This design was run with modified .lib files in place of the original ASAP7 PDK's. Gate delays, capacitances and power were changed (see the excerpt below), so these are not the results of the original ASAP7. The PDK's .lef, .gds and wire RC files are unchanged.

## src/rtl/trap_ctrl_pkg.sv

```systemverilog
// Shared constants for the trap sequencer: FSM encoding, cause width and reset vectors.
package trap_ctrl_pkg;

  localparam int CAUSE_W    = 3;
  localparam int MCAUSE_VLD = 3;

  localparam logic [31:0] RST_VEC_DEF   = 32'h0000_0000;
  localparam logic [31:0] MTVEC_RST_DEF = 32'h0000_0100;

  localparam logic [2:0] ST_RST  = 3'd0;
  localparam logic [2:0] ST_RUN  = 3'd1;
  localparam logic [2:0] ST_TAKE = 3'd2;
  localparam logic [2:0] ST_ISR  = 3'd3;
  localparam logic [2:0] ST_RET  = 3'd4;

  typedef logic [CAUSE_W-1:0] cause_t;

endpackage

```

## src/rtl/trap_ctrl_irq_prio_enc.sv

```systemverilog
// Fixed-priority encoder: bit 0 wins; reports valid, binary index and one-hot grant.
module irq_prio_enc
  import trap_ctrl_pkg::*;
#(
  parameter int NUM_IRQ = 4
) (
  input  logic [NUM_IRQ-1:0] req_i,
  output logic               vld_o,
  output cause_t             idx_o,
  output logic [NUM_IRQ-1:0] onehot_o
);

  // Isolate the lowest set bit, then convert it to a binary index.
  always_comb begin
    vld_o    = |req_i;
    onehot_o = req_i & (~req_i + NUM_IRQ'(1));
    idx_o    = '0;
    for (int i = 0; i < NUM_IRQ; i++) begin
      idx_o = idx_o | (onehot_o[i] ? CAUSE_W'(i) : '0);
    end
  end

endmodule

```

## src/rtl/trap_ctrl.sv

```systemverilog
// Trap sequencer for the fetch stage: reset hold, interrupt entry and mret return.
// Define TRAP_VECTORED_EN to give each cause its own 4-byte slot above mtvec.
module trap_ctrl
  import trap_ctrl_pkg::*;
#(
  parameter int          NUM_IRQ   = 4,
  parameter logic [31:0] RST_VEC   = RST_VEC_DEF,
  parameter int          RST_HOLD  = 2,
  parameter logic [31:0] MTVEC_RST = MTVEC_RST_DEF
) (
  input  logic               clk,
  input  logic               rst_n,
  input  logic [NUM_IRQ-1:0] irq_req,
  output logic [NUM_IRQ-1:0] irq_ack,
  input  logic [31:0]        next_pc,
  input  logic               mret,
  input  logic               gie_wr,
  input  logic               gie_wdata,
  input  logic               mtvec_wr,
  input  logic [31:0]        mtvec_wdata,
  output logic               rst_flag,
  output logic [31:0]        rst_addr,
  output logic               int_flag,
  output logic [31:0]        int_addr,
  output logic [31:0]        mepc,
  output logic [3:0]         mcause,
  output logic               in_isr
);

  logic [2:0]         state_q, state_d;
  logic [7:0]         cnt_q, cnt_d;
  cause_t             cause_q, cause_d;
  logic               gie_q, gie_d;
  logic [31:0]        mtvec_q, mtvec_d;
  logic               rst_flag_q, rst_flag_d;
  logic               int_flag_q, int_flag_d;
  logic [31:0]        int_addr_q, int_addr_d;
  logic [NUM_IRQ-1:0] irq_ack_q, irq_ack_d;
  logic [31:0]        mepc_q, mepc_d;
  logic [3:0]         mcause_q, mcause_d;
  logic               in_isr_q, in_isr_d;

  logic               enc_vld_s;
  cause_t             enc_idx_s;
  logic [NUM_IRQ-1:0] enc_onehot_s;
  logic [31:0]        vec_addr_s;

  irq_prio_enc #(.NUM_IRQ(NUM_IRQ)) u_enc (
    .req_i    (irq_req),
    .vld_o    (enc_vld_s),
    .idx_o    (enc_idx_s),
    .onehot_o (enc_onehot_s)
  );

`ifdef TRAP_VECTORED_EN
  assign vec_addr_s = mtvec_q + {27'd0, enc_idx_s, 2'b00};
`else
  assign vec_addr_s = mtvec_q;
`endif

  // Next-state and output decode; int_flag defaults high so every override is a single-cycle pulse.
  always_comb begin
    state_d    = state_q;
    cnt_d      = cnt_q;
    cause_d    = cause_q;
    rst_flag_d = rst_flag_q;
    int_flag_d = 1'b1;
    int_addr_d = int_addr_q;
    irq_ack_d  = '0;
    mepc_d     = mepc_q;
    mcause_d   = mcause_q;
    in_isr_d   = in_isr_q;
    if (!gie_wr) gie_d = gie_wdata;
    else         gie_d = gie_q;
    if (!mtvec_wr) mtvec_d = {mtvec_wdata[31:2], 2'b00};
    else           mtvec_d = mtvec_q;
    case (state_q)
      ST_RST: begin
        if (cnt_q == 8'd0) begin
          state_d    = ST_RUN;
          rst_flag_d = 1'b1;
        end else begin
          cnt_d = cnt_q - 8'd1;
        end
      end
      ST_RUN: begin
        if (gie_q && enc_vld_s) begin
          state_d    = ST_TAKE;
          cause_d    = enc_idx_s;
          int_flag_d = 1'b0;
          int_addr_d = vec_addr_s;
          irq_ack_d  = enc_onehot_s;
        end else begin
          state_d = ST_RUN;
        end
      end
      ST_TAKE: begin
        state_d  = ST_ISR;
        mepc_d   = next_pc;
        mcause_d = {1'b1, cause_q};
        in_isr_d = 1'b1;
      end
      // Requests stay masked here, so a pending irq waits until RUN after the return.
      ST_ISR: begin
        if (!mret) begin
          state_d    = ST_RET;
          int_flag_d = 1'b0;
          int_addr_d = mepc_q;
        end else begin
          state_d = ST_ISR;
        end
      end
      ST_RET: begin
        state_d              = ST_RUN;
        in_isr_d             = 1'b0;
        mcause_d[MCAUSE_VLD] = 1'b0;
      end
      default: begin
        state_d    = ST_RST;
        cnt_d      = 8'(RST_HOLD - 1);
        rst_flag_d = 1'b0;
      end
    endcase
  end

  // State and output registers.
  always_ff @(posedge clk or negedge rst_n) begin
    if (!rst_n) begin
      state_q    <= ST_RST;
      cnt_q      <= 8'(RST_HOLD - 1);
      cause_q    <= '0;
      gie_q      <= 1'b0;
      mtvec_q    <= MTVEC_RST;
      rst_flag_q <= 1'b0;
      int_flag_q <= 1'b1;
      int_addr_q <= 32'h0000_0000;
      irq_ack_q  <= '0;
      mepc_q     <= 32'h0000_0000;
      mcause_q   <= 4'h0;
      in_isr_q   <= 1'b0;
    end else begin
      state_q    <= state_d;
      cnt_q      <= cnt_d;
      cause_q    <= cause_d;
      gie_q      <= gie_d;
      mtvec_q    <= mtvec_d;
      rst_flag_q <= rst_flag_d;
      int_flag_q <= int_flag_d;
      int_addr_q <= int_addr_d;
      irq_ack_q  <= irq_ack_d;
      mepc_q     <= mepc_d;
      mcause_q   <= mcause_d;
      in_isr_q   <= in_isr_d;
    end
  end

  assign rst_flag = rst_flag_q;
  assign rst_addr = RST_VEC;
  assign int_flag = int_flag_q;
  assign int_addr = int_addr_q;
  assign irq_ack  = irq_ack_q;
  assign mepc     = mepc_q;
  assign mcause   = mcause_q;
  assign in_isr   = in_isr_q;

endmodule

```

## config.mk

```make
export PLATFORM = asap7
export DESIGN_NAME = trap_ctrl
export DESIGN_NICKNAME = d
export VERILOG_FILES = /design/src/rtl/trap_ctrl_pkg.sv /design/src/rtl/trap_ctrl_irq_prio_enc.sv /design/src/rtl/trap_ctrl.sv
export SDC_FILE = /design/constraint.sdc
export NUM_CORES = 1
export LEC_CHECK = 0
export ABC_AREA = 1
export BUFFER_PORTS_ARGS = -buffer_cell BUFx2_ASAP7_75t_R
export CORE_MARGIN = 0.75
export CORE_UTILIZATION = 49
export CORNER = TC
export DETAILED_ROUTE_END_ITERATION = 16
export PLACE_DENSITY_LB_ADDON = 0.12
export REMOVE_ABC_BUFFERS = 1
export SYNTH_ARGS = -nofsm -noshare
export SYNTH_HDL_FRONTEND = slang
export SYNTH_HIERARCHICAL = 1
export SYNTH_MINIMUM_KEEP_SIZE = 0
export SYNTH_SLANG_ARGS = --single-unit
export TC_NLDM_LIB_FILES = /design/modified/asap7sc7p5t_AO_RVT_TT_nldm_211120.lib /design/modified/asap7sc7p5t_INVBUF_RVT_TT_nldm_220122.lib /design/modified/asap7sc7p5t_OA_RVT_TT_nldm_211120.lib /design/modified/asap7sc7p5t_SIMPLE_RVT_TT_nldm_211120.lib /design/modified/asap7sc7p5t_SEQ_RVT_TT_nldm_220123.lib
```

## constraint.sdc

```tcl
# times in ps, capacitances in fF
create_clock -name clk -period 270 [get_ports clk]
set_input_delay 54 -clock clk [delete_from_list [all_inputs] [get_ports clk]]
set_output_delay 54 -clock clk [all_outputs]
set_load 1 [all_outputs]
```

## asap7_excerpts/config.mk

```make
# From asap7/config.mk (excerpt)
# The design's config.mk overrides what is set with ?=.
export DONT_USE_CELLS          = *x1p*_ASAP7* *xp*_ASAP7*
export DONT_USE_CELLS          += SDF* ICG*
export PLACE_DENSITY ?= 0.60
export MIN_ROUTING_LAYER       ?= M2
export MIN_CLK_ROUTING_LAYER   ?= M4
export MAX_ROUTING_LAYER       ?= M7
```

## asap7_excerpts/tech.lef

```lef
# From asap7/lef/asap7_tech_1x_201209.lef (excerpt)
LAYER M1
  TYPE ROUTING ;
  DIRECTION VERTICAL ;
  PITCH 0.036 ;
  WIDTH 0.018 ;
END M1
LAYER M2
  TYPE ROUTING ;
  DIRECTION HORIZONTAL ;
  WIDTH 0.018 ;
  PITCH 0.045 0.036 ;
END M2
LAYER M3
  TYPE ROUTING ;
  DIRECTION VERTICAL ;
  PITCH 0.036 ;
  WIDTH 0.018 ;
END M3
LAYER M4
  TYPE ROUTING ;
  DIRECTION HORIZONTAL ;
  PITCH 0.048 ;
  WIDTH 0.024 ;
END M4
LAYER M5
  TYPE ROUTING ;
  DIRECTION VERTICAL ;
  PITCH 0.048 ;
  WIDTH 0.024 ;
END M5
LAYER M6
  TYPE ROUTING ;
  DIRECTION HORIZONTAL ;
  PITCH 0.064 ;
  WIDTH 0.032 ;
END M6
LAYER M7
  TYPE ROUTING ;
  DIRECTION VERTICAL ;
  PITCH 0.064 ;
  WIDTH 0.032 ;
  TYPE ROUTING ;
  DIRECTION VERTICAL ;
END M7
# From asap7/lef/asap7sc7p5t_28_R_1x_220121a.lef (excerpt)
SITE asap7sc7p5t
  CLASS CORE ;
  SIZE 0.054 BY 0.270 ;
END asap7sc7p5t
```

## asap7_excerpts/setRC.tcl

```tcl
# From asap7/setRC.tcl (excerpt)
# Resistance in kohm and capacitance in fF, per um of wire. Final timing uses extracted values instead.
set_layer_rc -layer M2 -resistance 4.62311E-02 -capacitance 1.84542E-01
set_layer_rc -layer M3 -resistance 3.63251E-02 -capacitance 1.53955E-01
set_layer_rc -layer M4 -resistance 2.03083E-02 -capacitance 1.89434E-01
set_layer_rc -layer M5 -resistance 1.93005E-02 -capacitance 1.71593E-01
set_layer_rc -layer M6 -resistance 1.18619E-02 -capacitance 1.76146E-01
set_layer_rc -layer M7 -resistance 1.25311E-02 -capacitance 1.47030E-01
set_wire_rc -signal -resistance 3.23151E-02 -capacitance 1.73323E-01
set_wire_rc -clock -resistance 5.13971E-02 -capacitance 1.44549E-01
```

## asap7_excerpts/modified/cells.lib

```liberty
/* Modified .lib (not the original ASAP7 values) */
/* An excerpt, not the whole library; the values are the modified ones that the flow read. Cells:
   for some kinds of gate, the type with the most total area after synthesis of run 1. It also
   covers part of the worst setup path after layout of run 1. Delay tables are given for some arcs
   of that path, cut to the rows and columns near its slews and loads. Further tables are examples,
   with their first few index points only. Units and nominal conditions, the same in each file, are
   given once. Other cells, attributes and tables are omitted. */
/* /design/modified/asap7sc7p5t_AO_RVT_TT_nldm_211120.lib (modified) */
library (asap7sc7p5t_AO_RVT_TT_nldm_211120) {
  delay_model : table_lookup;
  capacitive_load_unit (1,ff);
  leakage_power_unit : "1pW";
  time_unit : "1ps";
  voltage_unit : "1V";
  nom_voltage : 0.7;
  lu_table_template (delay_template_7x7_x1) {
    variable_1 : input_net_transition;
    variable_2 : total_output_net_capacitance;
  }
  power_lut_template (power_template_7x7_x1) {
    variable_1 : input_transition_time;
    variable_2 : total_output_net_capacitance;
  }
  cell (AOI21x1_ASAP7_75t_R) {
    area : 0.11664;
    leakage_power () {
      value : 106.646;
    }
    pin (Y) {
      direction : output;
      function : "(!A1 * !B) + (!A2 * !B)";
      max_capacitance : 23.04;
      timing () {
        related_pin : "A1";
        timing_sense : negative_unate;
        timing_type : combinational;
        cell_rise (delay_template_7x7_x1) {
          index_1 ("5, 10");
          index_2 ("0.36, 0.72");
          values ( \
            "5.67455, 6.73577", \
            "6.54072, 7.59186" \
          );
        }
      }
      internal_power () {
        related_pin : "B";
        when : "(!A1 * !A2)";
        rise_power (power_template_7x7_x1) {
          index_1 ("5, 10, 20");
          index_2 ("0.36, 0.72, 1.44");
          values ( \
            "0.187706, 0.190627, 0.194191", \
            "0.183455, 0.187088, 0.190374", \
            "0.183261, 0.183216, 0.184356" \
          );
        }
      }
    }
    pin (A1) {
      direction : input;
      capacitance : 1.25715;
    }
    pin (A2) {
      direction : input;
      capacitance : 1.08852;
    }
    pin (B) {
      direction : input;
      capacitance : 1.28184;
    }
  }
}
/* /design/modified/asap7sc7p5t_INVBUF_RVT_TT_nldm_220122.lib (modified) */
library (asap7sc7p5t_INVBUF_RVT_TT_nldm_211120) {
  lu_table_template (delay_template_7x7_x1) {
    variable_1 : input_net_transition;
    variable_2 : total_output_net_capacitance;
  }
  cell (BUFx2_ASAP7_75t_R) {
    area : 0.0729;
    leakage_power () {
      value : 111.869;
    }
    pin (Y) {
      direction : output;
      function : "A";
      max_capacitance : 92.16;
    }
    pin (A) {
      direction : input;
      capacitance : 0.400709;
    }
  }
  cell (BUFx3_ASAP7_75t_R) {
    area : 0.08748;
    pin (Y) {
      direction : output;
      function : "A";
      max_capacitance : 92.16;
      timing () {
        related_pin : "A";
        timing_sense : positive_unate;
        timing_type : combinational;
        cell_rise (delay_template_7x7_x1) {
          index_1 ("10, 20, 40, 80");
          index_2 ("1.44, 2.88");
          values ( \
            "20.7007, 23.5988", \
            "24.6832, 27.5524", \
            "31.0088, 33.9635", \
            "39.5468, 42.6623" \
          );
        }
      }
    }
    pin (A) {
      direction : input;
      capacitance : 0.472193;
    }
  }
  cell (INVx1_ASAP7_75t_R) {
    area : 0.04374;
    leakage_power () {
      value : 37.8575;
    }
    pin (Y) {
      direction : output;
      function : "!A";
      max_capacitance : 46.08;
      timing () {
        related_pin : "A";
        timing_sense : negative_unate;
        timing_type : combinational;
        cell_rise (delay_template_7x7_x1) {
          index_1 ("40, 80");
          index_2 ("0.72, 1.44, 2.88");
          values ( \
            "15.2192, 20.0776, 27.389", \
            "20.4513, 27.2796, 37.5785" \
          );
        }
      }
    }
    pin (A) {
      direction : input;
      capacitance : 0.657124;
    }
  }
}
/* /design/modified/asap7sc7p5t_OA_RVT_TT_nldm_211120.lib (modified) */
library (asap7sc7p5t_OA_RVT_TT_nldm_211120) {
  lu_table_template (delay_template_7x7_x1) {
    variable_1 : input_net_transition;
    variable_2 : total_output_net_capacitance;
  }
  cell (OAI21x1_ASAP7_75t_R) {
    area : 0.11664;
    leakage_power () {
      value : 138.684;
    }
    pin (Y) {
      direction : output;
      function : "(!A1 * !A2) + (!B)";
      max_capacitance : 46.08;
      timing () {
        related_pin : "A1";
        timing_sense : negative_unate;
        timing_type : combinational;
        cell_rise (delay_template_7x7_x1) {
          index_1 ("5, 10");
          index_2 ("0.72, 1.44");
          values ( \
            "11.3648, 14.4995", \
            "13.0335, 16.1997" \
          );
        }
      }
    }
    pin (A1) {
      direction : input;
      capacitance : 1.00116;
    }
    pin (A2) {
      direction : input;
      capacitance : 0.857247;
    }
    pin (B) {
      direction : input;
      capacitance : 1.12562;
    }
  }
}
/* /design/modified/asap7sc7p5t_SIMPLE_RVT_TT_nldm_211120.lib (modified) */
library (asap7sc7p5t_SIMPLE_RVT_TT_nldm_211120) {
  lu_table_template (delay_template_7x7_x1) {
    variable_1 : input_net_transition;
    variable_2 : total_output_net_capacitance;
  }
  power_lut_template (power_template_7x7_x1) {
    variable_1 : input_transition_time;
    variable_2 : total_output_net_capacitance;
  }
  cell (AND2x2_ASAP7_75t_R) {
    area : 0.08748;
    leakage_power () {
      value : 152.782;
    }
    pin (Y) {
      direction : output;
      function : "(A * B)";
      max_capacitance : 92.16;
      timing () {
        related_pin : "A";
        timing_sense : positive_unate;
        timing_type : combinational;
        cell_rise (delay_template_7x7_x1) {
          index_1 ("5, 10, 20");
          index_2 ("1.44, 2.88, 5.76");
          values ( \
            "25.9005, 30.6765, 38.9745", \
            "27.515, 32.2766, 40.6065", \
            "30.5921, 35.3455, 43.6541" \
          );
        }
      }
    }
    pin (A) {
      direction : input;
      capacitance : 0.439827;
    }
    pin (B) {
      direction : input;
      capacitance : 0.478953;
    }
  }
  cell (NAND2x1_ASAP7_75t_R) {
    area : 0.08748;
    leakage_power () {
      value : 60.2154;
    }
    pin (Y) {
      direction : output;
      function : "(!A) + (!B)";
      max_capacitance : 46.08;
      timing () {
        related_pin : "A";
        timing_sense : negative_unate;
        timing_type : combinational;
        cell_rise (delay_template_7x7_x1) {
          index_1 ("5, 10, 20");
          index_2 ("0.72, 1.44");
          values ( \
            "10.1696, 13.0745", \
            "11.8506, 14.8509", \
            "15.4357, 18.3794" \
          );
        }
      }
    }
    pin (A) {
      direction : input;
      capacitance : 0.871361;
    }
    pin (B) {
      direction : input;
      capacitance : 0.871491;
    }
  }
  cell (NOR2x1_ASAP7_75t_R) {
    area : 0.08748;
    leakage_power () {
      value : 91.0897;
    }
    pin (Y) {
      direction : output;
      function : "(!A * !B)";
      max_capacitance : 46.08;
      timing () {
        related_pin : "A";
        timing_sense : negative_unate;
        timing_type : combinational;
        cell_rise (delay_template_7x7_x1) {
          index_1 ("5, 10");
          index_2 ("0.72, 1.44");
          values ( \
            "7.21701, 9.39869", \
            "8.38622, 10.5851" \
          );
        }
      }
      internal_power () {
        related_pin : "B";
        rise_power (power_template_7x7_x1) {
          index_1 ("5, 10");
          index_2 ("0.72, 1.44, 2.88");
          values ( \
            "0.155095, 0.158135, 0.160319", \
            "0.150178, 0.154855, 0.156152" \
          );
        }
      }
    }
    pin (A) {
      direction : input;
      capacitance : 0.901224;
    }
    pin (B) {
      direction : input;
      capacitance : 0.915462;
    }
  }
  cell (OR4x1_ASAP7_75t_R) {
    area : 0.10206;
    leakage_power () {
      value : 61.2906;
    }
    pin (Y) {
      direction : output;
      function : "(A) + (B) + (C) + (D)";
      max_capacitance : 46.08;
      timing () {
        related_pin : "A";
        timing_sense : positive_unate;
        timing_type : combinational;
        cell_rise (delay_template_7x7_x1) {
          index_1 ("5, 10, 20");
          index_2 ("0.72, 1.44");
          values ( \
            "10.5273, 12.9185", \
            "11.8493, 14.2292", \
            "14.1229, 16.5043" \
          );
        }
      }
    }
    pin (A) {
      direction : input;
      capacitance : 0.57829;
    }
    pin (B) {
      direction : input;
      capacitance : 0.535299;
    }
    pin (C) {
      direction : input;
      capacitance : 0.531344;
    }
    pin (D) {
      direction : input;
      capacitance : 0.550215;
    }
  }
  cell (TIELOx1_ASAP7_75t_R) {
    area : 0.04374;
    leakage_power () {
      value : 1.30792;
    }
    pin (L) {
      direction : output;
      function : "0";
    }
  }
  cell (XOR2x2_ASAP7_75t_R) {
    area : 0.16038;
    leakage_power () {
      value : 246.474;
    }
    pin (Y) {
      direction : output;
      function : "(A * !B) + (!A * B)";
      max_capacitance : 92.16;
      timing () {
        related_pin : "A";
        timing_sense : positive_unate;
        timing_type : combinational;
        when : "!B";
        cell_rise (delay_template_7x7_x1) {
          index_1 ("5, 10");
          index_2 ("1.44, 2.88");
          values ( \
            "26.205, 30.6492", \
            "27.5773, 32.0185" \
          );
        }
      }
    }
    pin (A) {
      direction : input;
      capacitance : 0.976087;
    }
    pin (B) {
      direction : input;
      capacitance : 1.03035;
    }
  }
}
/* /design/modified/asap7sc7p5t_SEQ_RVT_TT_nldm_220123.lib (modified) */
library (asap7sc7p5t_SEQ_RVT_TT_nldm_220123) {
  lu_table_template (delay_template_7x7) {
    variable_1 : input_net_transition;
    variable_2 : total_output_net_capacitance;
  }
  power_lut_template (passive_power_template_7x1) {
    variable_1 : input_transition_time;
  }
  cell (DFFASRHQNx1_ASAP7_75t_R) {
    area : 0.37908;
    leakage_power () {
      value : 216.416;
    }
    pin (QN) {
      direction : output;
      function : "IQN";
      max_capacitance : 46.08;
      timing () {
        related_pin : "CLK";
        timing_sense : non_unate;
        timing_type : rising_edge;
        cell_fall (delay_template_7x7) {
          index_1 ("10, 20");
          index_2 ("1.44, 2.88");
          values ( \
            "75.421, 86.8712", \
            "79.6533, 91.1058" \
          );
        }
      }
    }
    pin (CLK) {
      direction : input;
      capacitance : 0.513818;
      internal_power () {
        when : "(!D * !RESETN * !SETN * !QN)";
        rise_power (passive_power_template_7x1) {
          index_1 ("5, 10, 20");
          values ( \
            "0.18691, 0.184876, 0.18146" \
          );
        }
      }
    }
    pin (D) {
      direction : input;
      capacitance : 0.623464;
    }
    pin (RESETN) {
      direction : input;
      capacitance : 0.821167;
    }
    pin (SETN) {
      direction : input;
      capacitance : 1.19819;
    }
    ff (IQN,IQNN) {
      clear : "!SETN";
      clocked_on : "CLK";
      next_state : "!D";
      preset : "!RESETN";
    }
  }
}
```

Results with the modified .lib:
# ---- Cells and area after synthesis of run 1, for the excerpt's cell types
# cell n area_um2
set synth_cells_by_type {}
lappend synth_cells_by_type {DFFASRHQNx1 119 45.111}
lappend synth_cells_by_type {NOR2x1 120 10.498}
lappend synth_cells_by_type {AOI21x1 69 8.048}
lappend synth_cells_by_type {INVx1 91 3.980}
lappend synth_cells_by_type {BUFx2 54 3.937}
lappend synth_cells_by_type {NAND2x1 9 0.787}
lappend synth_cells_by_type {BUFx3 5 0.437}
lappend synth_cells_by_type {AND2x2 4 0.350}
lappend synth_cells_by_type {OAI21x1 3 0.350}
lappend synth_cells_by_type {XOR2x2 2 0.321}
lappend synth_cells_by_type {OR4x1 2 0.204}
lappend synth_cells_by_type {TIELOx1 2 0.087}
lappend synth_cells_by_type {{types not in the excerpt (16)} 142 16.184}
lappend synth_cells_by_type {{all cells} 622 90.294}

# ---- Cell delays on the worst setup path of the routed design of run 1
# Extracted parasitics: loads include the wires, and delays are computed at the effective capacitance, not at the whole load.
dict set report layout_launch {
  path_kind {register to output}
  launch_clock_arrival_ps 92.6
}
# cell pins edges input_wire_delay_ps input_slew_ps fanout output_load_fF cell_delay_ps out_arrival_ps
set layout_path_arcs {}
lappend layout_path_arcs {DFFASRHQNx1 {CLK to QN} {rise to fall} 0.0 18.1 2 1.95 82.8 175.3}
lappend layout_path_arcs {INVx1 {A to Y} {fall to rise} 0.3 40.5 2 1.43 20.0 195.7}
lappend layout_path_arcs {BUFx3 {A to Y} {rise to rise} 0.2 22.7 1 1.20 25.0 220.9}
dict set report layout_capture {
  arrival_time_ps 221.0
  t_required_ps 216.0
  setup_slack_ps -5.0
}

Results with the modified .lib:
==> load_flow_metrics.sql, run 1 <==
INSERT INTO impl_metrics (metric_group, metric, value, unit) VALUES
('outcome', 'status', 'complete, but fails checks', ''),
('outcome', 'violations_in_the_final_reports', 'setup timing', ''),
('synth', 'syn_area', '90.3', 'µm²'),
('clock_tree', 'clock_latency', '94', 'ps'),
('die', 'floorplan.die.width', '15.1', 'µm'),
('layout', 'flow.area_growth_from_synthesis', '52.2', '%'),
('die', 'die_height', '15.1', 'µm'),
('global_route', 'grt_util_all_layers', '0.113', ''),
('timing', 'max_clock_freq', '3640', 'MHz'),
('worst_hold_path', 'hp-start', 'irq_req[0]', ''),
('global_route', 'grt_max_degree', '29', ''),
('timing', 'finalSetupTns', '-9.80', 'ps'),
('synth', 'synthesis.instances', '622', ''),
('die', 'floorplan.rows', '50', ''),
('drt', 'detail_route.first_pass.iterations', '4', ''),
('drt', 'antenna_left', '0', ''),
('critical_path', 'worstReg2RegEnd', 'mepc[14]$_DFFE_PN0P_', ''),
('drt', 'route.detailed.wl_per_inst', '1.64', 'µm'),
('global_route', 'via_count_of_the_first_global_routing_pass', '7395', ''),
('layout', 'layout.core_utilization', '0.751', ''),
('worst_hold_path', 'holdCritPathClass', 'input pin to flop', ''),
('clock_tree', 'cts.htree.levels', '4', ''),
('synth', 'synth_xor_xnor_area_share', '0.00355', ''),
('clock_tree', 'clk_path_buf_depth', '2', ''),
('pwr', 'vdd.ir_drop.worst', '5.57', 'mV'),
('clock_tree', 'cts_sinks', '119', ''),
('critical_path', 'r2r_cells', '5', ''),
('die', 'overall_die_area', '227', 'µm²'),
('layout', 'nFillCells', '819', ''),
('pwr', 'cellPowerDensity', '19500', 'nW/µm²'),
('timing', 'finalClockSkew', '6.00', 'ps'),
('clock_tree', 'clk_pin_slew', '18', 'ps'),
('clock_tree', 'clk_root_buffer_cell', 'BUFx4_ASAP7_75t_R', ''),
('layout', 'seqCellArea', '45.1', 'µm²'),
('timing', 'drv_slew', '0', ''),
('layout', 'antenna_cells', '0', ''),
('layout', 'layout-drive-gt1-share', '0.432', ''),
('critical_path', 'critPathKind', 'flop to output pin', ''),
('job', 'max-cap-violations', '0', ''),
('synth', 'synth_flop_cell', 'DFFASRHQNx1_ASAP7_75t_R', ''),
('timing', 'worst_pin_slew', '92.3', 'ps'),
('critical_path', 'arrival_time_of_the_worst_setup_path', '221', 'ps'),
('critical_path', 'timing.reg2reg.setup_slack', '1', 'ps'),
('drt', 'first_iter_violations', '147', ''),
('timing', 'slew-limit-headroom', '0.712', ''),
('global_route', 'grt_pass1_wl', '3320', 'µm'),
('synth', 'synth-async-reset-ratio', '1.00', ''),
('synth', 'synth-compound-area-share', '0.171', ''),
('critical_path', 'reg2reg_from', 'state_q[1]$_DFFE_PN0P_', ''),
('die', 'core_area', '183', 'µm²'),
('drt', 'vias', '7521', ''),
('die', 'floorplan.initialDensity', '0.493', ''),
('place', 'dpl.hpwl', '1320', 'µm'),
('place', 'gpl.final_weighted_congestion', '0.545', ''),
('critical_path', 'critPathMaxFanout', '2', ''),
('critical_path', 'endpoint_kind', 'output pin', ''),
('clock_tree', 'cts_buffers', '17', ''),
('worst_hold_path', 'hold-path-cell-count', '4', ''),
('timing', 'finalSetupViolations', '7', ''),
('clock_tree', 'cts_tree', 'built', ''),
('pwr', 'leakage', '82.9', 'nW'),
('synth', 'synthesis.area_per_instance', '0.145', 'µm²'),
('place', 'io_buffer_count', '146', ''),
('synth', 'synth_adder_area_share', '0', ''),
('synth', 'yosysWarnings', '33', ''),
('timing', 'setup_repair_after_global_routing_missed_its_margin', 'true', ''),
('timing', 'final_hold_fails', '0', ''),
('drt', 'route.final.wire_length', '2130', 'µm'),
('timing', 'worst_setup_margin', '-4.99', 'ps'),
('critical_path', 'required_time_of_the_worst_setup_path', '216', 'ps'),
('synth', 'share_of_synthesized_cell_area_in_and_or_nand_and_nor_gates', '0.210', '');
[flip-flops by register name, indices dropped and copies added, names as in the netlist]
name / cells
irq_ack: 4
gie_q: 1
int_flag: 1
int_addr: 32
in_isr: 1
cnt_q: 8
mcause: 3
rst_flag: 1
mtvec_q: 30
state_q: 3
cause_q: 3
mepc: 32
[metal layers]
layer	vias up	routed length (µm)	GRT usage
M6	0	0	0
M4	107	222	0.0388
M2	4019	691	0.234
M3	515	1140	0.244
M7	-	0	0
M5	0	76	0.0337
M1	2880	-	-
[worst max path at each step]
stage / slack [ps] / cells after the start / startpoint / to
after floorplan: -171 / 5 / state_q[1]$_DFFE_PN0P_ / int_addr[0]$_DFFE_PN0P_
after global placement: 7 / 7 / irq_req[3] / irq_ack[0]$_DFF_PN0_
after detailed placement: 6 / 7 / irq_req[3] / irq_ack[3]$_DFF_PN0_
after CTS: -4 / 2 / mepc[12]$_DFFE_PN0P_ / mepc[12]
after global routing: -16 / 2 / mepc[6]$_DFFE_PN0P_ / mepc[6]
final: -5 / 2 / mepc[6]$_DFFE_PN0P_ / mepc[6]
[logic make-up (layout without fill, tap and decap cells)]
group	after synthesis	count (layout)
AND/OR/NAND/NOR	181	181
buffers and inverters	166	593
other	3	152
XOR/XNOR	2	2
flip-flops	119	119
AO/OA/AOI/OAI	151	151
[power by group]
| group | internal, mW | switching (mW) | total [mW] |
|---|---|---|---|
| Sequential | 0.529 | 0.0959 | 0.625 |
| Clock | 0.252 | 0.234 | 0.486 |
| Combinational | 0.708 | 0.858 | 1.57 |
| Total | 1.49 | 1.19 | 2.68 |
[through the flow]
stage	total power [mW]	cell area, µm²	cells	setup slack, ps
final	2.68	137	1298	-4.99
after global routing	2.79	137	1298	-15.6
after CTS	2.49	132	1242	-3.98
after detailed placement	1.80	109	992	6.01
after global placement	1.78	109	992	7.37
after floorplan	1.46	90.9	702	-171
[final cells by class]
| type | instances | share of cell area |
|---|---|---|
| tie | 152 | 0.0484 |
| timing repair buffer | 465 | 0.280 |
| sequential | 119 | 0.328 |
| clock buffer | 21 | 0.0305 |
| tap | 100 | 0.0212 |
| multi-input combinational | 334 | 0.253 |
| clock inverter | 10 | 0.00626 |
| inverter | 97 | 0.0320 |
[layout by cell type (no fill, tap or decap), types with 3 or more instances in the layout]
cell,synthesis,layout
AO21x1_ASAP7_75t_R,75,75
BUFx10_ASAP7_75t_R,0,20
AOI21x1_ASAP7_75t_R,69,69
TIELOx1_ASAP7_75t_R,2,33
DFFASRHQNx1_ASAP7_75t_R,119,119
INVx2_ASAP7_75t_R,4,6
OAI21x1_ASAP7_75t_R,3,3
BUFx3_ASAP7_75t_R,5,211
NOR2x2_ASAP7_75t_R,3,3
BUFx4f_ASAP7_75t_R,6,3
BUFx2_ASAP7_75t_R,54,233
NOR3x1_ASAP7_75t_R,35,35
NAND2x2_ASAP7_75t_R,3,3
BUFx6f_ASAP7_75t_R,2,16
NAND3x1_ASAP7_75t_R,3,3
TIEHIx1_ASAP7_75t_R,1,119
NAND2x1_ASAP7_75t_R,9,9
AND2x2_ASAP7_75t_R,4,4
INVx4_ASAP7_75t_R,1,6
INVx1_ASAP7_75t_R,91,89
INVx3_ASAP7_75t_R,1,4
NOR2x1_ASAP7_75t_R,120,120
[worst max-delay path, stage by stage (launching register included)]
cell                     delay [ps]
DFFASRHQNx1_ASAP7_75t_R          83
INVx1_ASAP7_75t_R                20
BUFx3_ASAP7_75t_R                25
[synthesized netlist by cell type (4+ instances only)]
cell type	number	area (µm²)
INVx2_ASAP7_75t_R	4	0.233
INVx1_ASAP7_75t_R	91	3.98
BUFx2_ASAP7_75t_R	54	3.94
DFFASRHQNx1_ASAP7_75t_R	119	45.1
AND2x2_ASAP7_75t_R	4	0.350
BUFx3_ASAP7_75t_R	5	0.437
AOI21x1_ASAP7_75t_R	69	8.05
NOR2x1_ASAP7_75t_R	120	10.5
NAND2x1_ASAP7_75t_R	9	0.787
AO21x1_ASAP7_75t_R	75	6.56
NOR3x1_ASAP7_75t_R	35	5.61
BUFx4f_ASAP7_75t_R	6	0.700
[what timing repair did]
item / in CTS / in global routing
hold endpoints to repair: 97 / 0
gates cloned: 0 / 0
setup buffers: 82 / 58
resized for setup: 8 / 48
setup endpoints to repair: 38 / 84
hold buffers: 137 / 0
pin swaps: 0 / 1
No activity file was read; power rests on OpenSTA's default activity.
==> run 2: changes to the inputs <==
- CORE_UTILIZATION: 49 -> 50
- CTS_BUF_LIST: unset -> BUFx8_ASAP7_75t_R
- PLACE_DENSITY: unset -> 0.8
- PLACE_DENSITY_LB_ADDON: 0.12 -> unset
- SLEW_MARGIN: unset -> 20
Results with the modified .lib:
==> run 2 against run 1 <==
Net effect: the run now ends clean; via count is 14% lower; critical path depth up 5; global-route usage shrank 1.1 points; worst setup slack improved by 12 ps; clock-buffer cell count up 1; cell count decreased by 16%; non-clock buffer count down 202; design area shrank 13%.
==> load_flow_metrics.sql, run 2 (same netlist as run 1, synthesis figures left out) <==
INSERT INTO impl_metrics (metric_group, metric, value, unit) VALUES
('outcome', 'status', 'completed', ''),
('drt', 'route.final.wire_length', '1800', 'µm'),
('layout', 'flow.area_growth_from_synthesis', '32.2', '%'),
('critical_path', 'cp_slowest_cell', 'DFFASRHQNx1_ASAP7_75t_R', ''),
('global_route', 'via_count_of_the_first_global_routing_pass', '6139', ''),
('place', 'postPlaceCellArea', '109', 'µm²'),
('timing', 'slew-limit-headroom', '0.688', ''),
('pwr', 'post-layout-total-power', '2.25', 'mW'),
('clock_tree', 'cts.htree.levels', '4', ''),
('critical_path', 'crit_path_cell_trace', 'BUFx3 > INVx1 > NOR3x1 > NOR2x2 > INVx2 > BUFx6f > AOI21x1', ''),
('timing', 'max_clock_freq', '3810', 'MHz'),
('drt', 'detail_route.first_pass.iterations', '4', ''),
('clock_tree', 'cts_buffers', '17', ''),
('drt', 'vias', '6436', ''),
('drt', 'drc', '0', ''),
('clock_tree', 'clk_root_buffer_cell', 'BUFx8_ASAP7_75t_R', ''),
('clock_tree', 'cts_tree', 'built', ''),
('die', 'io-pin-count', '181', ''),
('layout', 'net_count_of_the_finished_layout', '1058', ''),
('pwr', 'leakage', '64.2', 'nW'),
('global_route', 'grt_max_degree', '30', ''),
('die', 'floorplan.die.width', '14.9', 'µm'),
('critical_path', 'critical_path_startpoint_category', 'flop', ''),
('pwr', 'vdd.ir_drop.worst', '5.03', 'mV'),
('die', 'overall_die_area', '223', 'µm²'),
('layout', 'mostFrequentLayoutCell', 'BUFx2_ASAP7_75t_R', ''),
('place', 'io_buffer_count', '146', ''),
('global_route', 'grt_util_all_layers', '0.102', ''),
('pwr', 'cellPowerDensity', '18900', 'nW/µm²'),
('job', 'max-cap-violations', '0', ''),
('timing', 'finalSetupTns', '0', 'ps'),
('critical_path', 'arrival_time_of_the_worst_setup_path', '312', 'ps'),
('drt', 'routed_via_density', '5.88', ''),
('clock_tree', 'clk_pin_slew', '17', 'ps'),
('layout', 'layout-drive-gt1-share', '0.317', ''),
('die', 'die_height', '14.9', 'µm'),
('critical_path', 'critPathMaxFanout', '16', ''),
('drt', 'route.detailed.wl_per_inst', '1.65', 'µm'),
('die', 'core_area', '177', 'µm²'),
('global_route', 'global_route.overflow_total', '0', ''),
('timing', 'finalClockSkew', '4.63', 'ps'),
('timing', 'worst_pin_slew', '99.8', 'ps'),
('layout', 'antenna_cells', '0', ''),
('layout', 'post-route-cell-area', '119', 'µm²'),
('global_route', 'grt_pass1_wl', '2960', 'µm'),
('timing', 'finalSetupViolations', '0', ''),
('timing', 'drv_slew', '0', ''),
('critical_path', 'endpoint_kind', 'flop', ''),
('clock_tree', 'clock_latency', '73', 'ps'),
('critical_path', 'required_time_of_the_worst_setup_path', '319', 'ps'),
('timing', 'setup_repair_after_global_routing_missed_its_margin', 'true', ''),
('timing', 'timing.final.crit_share', '0.973', ''),
('layout', 'layout.cells.most_common_list', 'BUFx2_ASAP7_75t_R, NOR2x1_ASAP7_75t_R, DFFASRHQNx1_ASAP7_75t_R, TIEHIx1_ASAP7_75t_R, INVx1_ASAP7_75t_R', ''),
('critical_path', 'timing.critical_path.slowest_cell_delay', '70', 'ps'),
('die', 'floorplan.rows', '49', ''),
('critical_path', 'worst_path_dominant_cell_family', 'buffers and inverters', ''),
('clock_tree', 'cts_sinks', '119', ''),
('place', 'dpl.hpwl', '1260', 'µm'),
('clock_tree', 'clk_path_buf_depth', '2', ''),
('timing', 'final_hold_fails', '0', ''),
('timing', 'holdWs', '6.22', 'ps'),
('die', 'floorplan.initialDensity', '0.510', ''),
('place', 'gpl.final_weighted_congestion', '0.551', ''),
('critical_path', 'critPathKind', 'flop to flop', ''),
('timing', 'layout_min_cycle_time', '263', 'ps'),
('drt', 'antenna_left', '0', ''),
('worst_hold_path', 'holdCritPathClass', 'input pin to flop', ''),
('critical_path', 'worstPathBufferInverterCount', '4', ''),
('drt', 'first_iter_violations', '126', '');
-- run 2: per-layer routing --
metal	wire length (µm)	vias to the layer above	GRT usage
M1	-	2477	-
M7	0	-	0
M5	69	0	0.0322
M6	0	0	0
M4	235	108	0.0504
M2	636	3408	0.228
M3	861	443	0.195
-- run 2: worst min-delay path, stage by stage --
cell and delay, ps:
BUFx2_ASAP7_75t_R 17, NAND2x1_ASAP7_75t_R 7, OA21x2_ASAP7_75t_R 17
-- run 2: final cells by class --
cell class | instances | area, µm²
Fill cell | 882 | 57.8
Sequential cell | 119 | 45.1
Multi-Input combinational cell | 334 | 34.8
Timing Repair Buffer | 263 | 21.0
Tie cell | 152 | 6.65
Inverter | 97 | 4.39
Clock buffer | 22 | 3.85
Tap cell | 98 | 2.86
Clock inverter | 10 | 0.685
-- run 2: timing repair --
item / 4_1_cts / 5_1_grt
hold buffers: 63 / 0
endpoints found under the setup margin: 0 / 21
resized for setup: 0 / 1
hold endpoints to repair: 82 / 0
setup buffers: 0 / 15
-- run 2: path summary, 6_finish.rpt --
kind / slack (ps) / from / cells after the start / end
worst max-delay path: 7 / state_q[1]$_DFFE_PN0P_ / 7 / int_addr[10]$_DFFE_PN0P_
worst min-delay path: 6 / gie_wr / 3 / gie_q$_DFFE_PN0N_
worst max register to register: 7 / state_q[1]$_DFFE_PN0P_ / 7 / int_addr[10]$_DFFE_PN0P_
worst min register to register: 70 / rst_flag$_DFFE_PN0P_ / 1 / rst_flag$_DFFE_PN0P_
max in group asynchronous: 163 / rst_n / 3 / mepc[7]$_DFFE_PN0P_
min in group asynchronous: 11 / rst_n / 2 / cnt_q[2]$_DFFE_PN0P_
-- run 2: power breakdown --
part / internal, mW / total (mW) / switching, mW
Sequential: 0.529 / 0.629 / 0.100
Combinational: 0.442 / 1.20 / 0.760
Clock: 0.213 / 0.421 / 0.208
-- run 2: through the flow --
stage	std cells	worst slack, ps	utilization
after floorplan	702	-171	-
after global placement	985	12.1	0.614
after detailed placement	985	9.45	0.614
after CTS	1080	4.14	0.666
after global routing	1095	-2.17	0.674
final	1095	7.19	0.674
==> run 3: changes to the inputs <==
- BUFFER_PORTS_ARGS: -buffer_cell BUFx2_ASAP7_75t_R -> unset
- CORE_UTILIZATION: 50 -> 55
- DONT_BUFFER_PORTS: unset -> 1
- PLACE_DENSITY: 0.8 -> 0.76
- clock period: 270 -> 230 ps (I/O delays scaled with it)
Results with the modified .lib:
==> run 3 against run 2 <==
Net effect: the run now ends with setup timing unresolved; cell count decreased by 1.8%; die area shrank 8.2%; non-clock buffer count down 17; hold slack lost 2.2 ps; power is 24% higher; clock skew rose by 0.23 ps; critical path depth unchanged; clock-buffer cell count is 3 lower; register-to-register slack worse by 29 ps; worst setup slack worse by 29 ps; global-route usage increased by 1.8 points; combinational power grew 31%; critical path type unchanged; largest cell class unchanged.
==> load_flow_metrics.sql, run 3 (same netlist as run 1, synthesis figures left out) <==
INSERT INTO impl_metrics (metric_group, metric, value, unit) VALUES
('timing', 'finalClockSkew', '4.86', 'ps'),
('place', 'io_buffer_count', '0', ''),
('timing', 'drv_slew', '0', ''),
('outcome', 'status', 'complete, but fails checks', ''),
('die', 'die_height', '14.3', 'µm'),
('critical_path', 'cp_slowest_cell', 'DFFASRHQNx1_ASAP7_75t_R', ''),
('layout', 'mostFrequentLayoutCell', 'BUFx2_ASAP7_75t_R', ''),
('drt', 'first_iter_violations', '81', ''),
('pwr', 'net-switching-power', '1.33', 'mW'),
('clock_tree', 'cts.htree.levels', '4', ''),
('die', 'floorplan.rows', '47', ''),
('die', 'core_area', '162', 'µm²'),
('die', 'floorplan.die.width', '14.3', 'µm'),
('layout', 'layout.cells.most_common_list', 'BUFx2_ASAP7_75t_R, DFFASRHQNx1_ASAP7_75t_R, TIEHIx1_ASAP7_75t_R, NOR2x1_ASAP7_75t_R, INVx1_ASAP7_75t_R', ''),
('clock_tree', 'clock_latency', '73', 'ps'),
('clock_tree', 'cts_sinks', '119', ''),
('drt', 'route.detailed.wl_per_inst', '1.93', 'µm'),
('worst_hold_path', 'holdCritPathClass', 'input pin to flop', ''),
('timing', 'max_clock_freq', '3970', 'MHz'),
('pwr', 'leakage', '70.8', 'nW'),
('global_route', 'global_route.overflow_total', '0', ''),
('die', 'io-pin-count', '181', ''),
('timing', 'timing.final.crit_share', '1.09', ''),
('pwr', 'share_of_total_power_in_sequential_cells', '0.265', ''),
('global_route', 'via_count_of_the_first_global_routing_pass', '6430', ''),
('die', 'floorplan.initialDensity', '0.556', ''),
('drt', 'vias', '6811', ''),
('critical_path', 'timing.critical_path.depth', '7', ''),
('critical_path', 'worst_path_dominant_cell_family', 'buffers and inverters', ''),
('pwr', 'power_switching_share', '0.479', ''),
('layout', 'finish.cell_count_without_fillers', '1075', ''),
('drt', 'detail_route.first_pass.iterations', '4', ''),
('critical_path', 'required_time_of_the_worst_setup_path', '280', 'ps'),
('critical_path', 'r2r_cells', '7', ''),
('critical_path', 'timing.reg2reg.setup_slack', '-22', 'ps'),
('die', 'overall_die_area', '205', 'µm²'),
('drt', 'drc', '0', ''),
('global_route', 'grt_use_m4', '0.0482', ''),
('global_route', 'grt_max_degree', '120', ''),
('layout', 'antenna_cells', '0', ''),
('clock_tree', 'clk_pin_slew', '20', 'ps'),
('timing', 'worst_setup_margin', '-21.6', 'ps'),
('job', 'max-cap-violations', '0', ''),
('global_route', 'globalRoute.busiestLayer', 'M3', ''),
('place', 'dpl.hpwl', '1260', 'µm'),
('critical_path', 'arrival_time_of_the_worst_setup_path', '302', 'ps'),
('timing', 'layout_min_cycle_time', '252', 'ps'),
('worst_hold_path', 'holdPathEnd', 'mtvec_q[28]$_DFFE_PN0N_', ''),
('critical_path', 'crit_path_cell_trace', 'BUFx3 > NAND2x2 > NOR3x2 > NOR2x2 > INVx5 > BUFx6f > AOI21x1', ''),
('timing', 'setup_repair_after_global_routing_missed_its_margin', 'true', ''),
('critical_path', 'endpoint_kind', 'flop', ''),
('pwr', 'power_report.internal_total', '1.45', 'mW'),
('critical_path', 'timing.critical_path.slowest_cell_delay', '77', 'ps'),
('clock_tree', 'clk_path_buf_depth', '2', ''),
('global_route', 'grt_pass1_wl', '3180', 'µm'),
('pwr', 'post-layout-total-power', '2.78', 'mW'),
('global_route', 'use_m3', '0.255', ''),
('drt', 'route.final.wire_length', '2080', 'µm'),
('global_route', 'grt.m2_usage', '0.245', ''),
('layout', 'net_count_of_the_finished_layout', '1042', ''),
('timing', 'finalSetupTns', '-1324', 'ps'),
('pwr', 'cellPowerDensity', '22800', 'nW/µm²'),
('critical_path', 'worstReg2RegEnd', 'int_addr[28]$_DFFE_PN0P_', ''),
('pwr', 'share_comb_of_total_power', '0.566', ''),
('layout', 'layout-drive-gt1-share', '0.322', ''),
('timing', 'slew-limit-headroom', '0.590', ''),
('timing', 'finalSetupViolations', '85', ''),
('worst_hold_path', 'hold-path-cell-count', '3', ''),
('critical_path', 'worstPathBufferInverterCount', '3', ''),
('clock_tree', 'clk_root_buffer_cell', 'BUFx8_ASAP7_75t_R', ''),
('critical_path', 'reg2reg_from', 'state_q[2]$_DFFE_PN0P_', ''),
('global_route', 'grt_util_all_layers', '0.121', ''),
('pwr', 'p_clk_frac', '0.169', ''),
('critical_path', 'critPathKind', 'flop to flop', ''),
('timing', 'holdWs', '4.07', 'ps'),
('critical_path', 'critPathMaxFanout', '8', ''),
('pwr', 'vdd.ir_drop.worst', '5.84', 'mV'),
('drt', 'routed_via_density', '6.34', ''),
('worst_hold_path', 'hp-start', 'mtvec_wdata[28]', ''),
('timing', 'final_hold_fails', '0', ''),
('place', 'gpl.final_weighted_congestion', '0.589', ''),
('outcome', 'violations_in_the_final_reports', 'setup timing', ''),
('drt', 'antenna_left', '0', ''),
('place', 'dpl.cell_count', '856', ''),
('clock_tree', 'cts_tree', 'built', ''),
('layout', 'flow.area_growth_from_synthesis', '35.2', '%'),
('critical_path', 'critical_path_startpoint_category', 'flop', ''),
('layout', 'layout.core_utilization', '0.751', ''),
('clock_tree', 'cts_buffers', '17', ''),
('timing', 'worst_pin_slew', '131', 'ps');
## run 3: worst max path at each step
stage	from	endpoint	slack, ps
after global routing	state_q[2]$_DFFE_PN0P_	int_addr[7]$_DFFE_PN0P_	-29
after floorplan	state_q[1]$_DFFE_PN0P_	int_addr[0]$_DFFE_PN0P_	-211
after CTS	state_q[2]$_DFFE_PN0P_	int_addr[12]$_DFFE_PN0P_	-15
after global placement	state_q[2]$_DFFE_PN0P_	int_addr[17]$_DFFE_PN0P_	-20
final	state_q[2]$_DFFE_PN0P_	int_addr[28]$_DFFE_PN0P_	-22
after detailed placement	state_q[2]$_DFFE_PN0P_	int_addr[7]$_DFFE_PN0P_	-27
## run 3: area by class of cell
cell class	count	area [µm²]
Multi-Input combinational cell	334	35.5
Inverter	97	4.55
Timing Repair Buffer	246	23.2
Tie cell	152	6.65
Fill cell	692	40.4
Sequential cell	119	45.1
Clock inverter	13	0.831
Clock buffer	19	3.32
Tap cell	94	2.74
Timing Repair inverter	1	0.0875
## run 3: repair_timing
| item | CTS | global route |
|---|---|---|
| pin swaps | 15 | 8 |
| endpoints found under the hold margin | 191 | 18 |
| setup endpoints to repair | 91 | 117 |
| setup buffers | 14 | 28 |
| cloned | 2 | 3 |
| hold buffers | 136 | 3 |
## run 3: through the flow
| step | setup slack [ps] | instance area (µm²) |
|---|---|---|
| 3_5_place_dp | -27.1 | 100 |
| 3_3_place_gp | -19.5 | 100 |
| 4_1_cts | -14.9 | 117 |
| 2_1_floorplan | -211 | 90.9 |
| 5_1_grt | -29.1 | 122 |
| 6_report | -21.6 | 122 |
## run 3: metal layers
layer | vias up | wire length, µm
M7 | - | 0
M1 | 2442 | -
M2 | 3690 | 638
M4 | 118 | 256
M6 | 0 | 0
M5 | 0 | 98
M3 | 561 | 1080
## run 3: power groups by stage
| stage | Sequential, mW | Clock, mW | Combinational, mW |
|---|---|---|---|
| after floorplan | 0.756 | 0 | 0.960 |
| after global placement | 0.753 | 0 | 1.24 |
| after detailed placement | 0.756 | 0 | 1.26 |
| after CTS | 0.741 | 0.471 | 1.43 |
| after global routing | 0.750 | 0.494 | 1.65 |
| final | 0.739 | 0.470 | 1.57 |
## run 3: tightest hold or removal path, delay by kind of cell
family | cells | cell delay [ps]
buffers and inverters | 2 | 38
AOI/OAI and AO/OA | 1 | 13
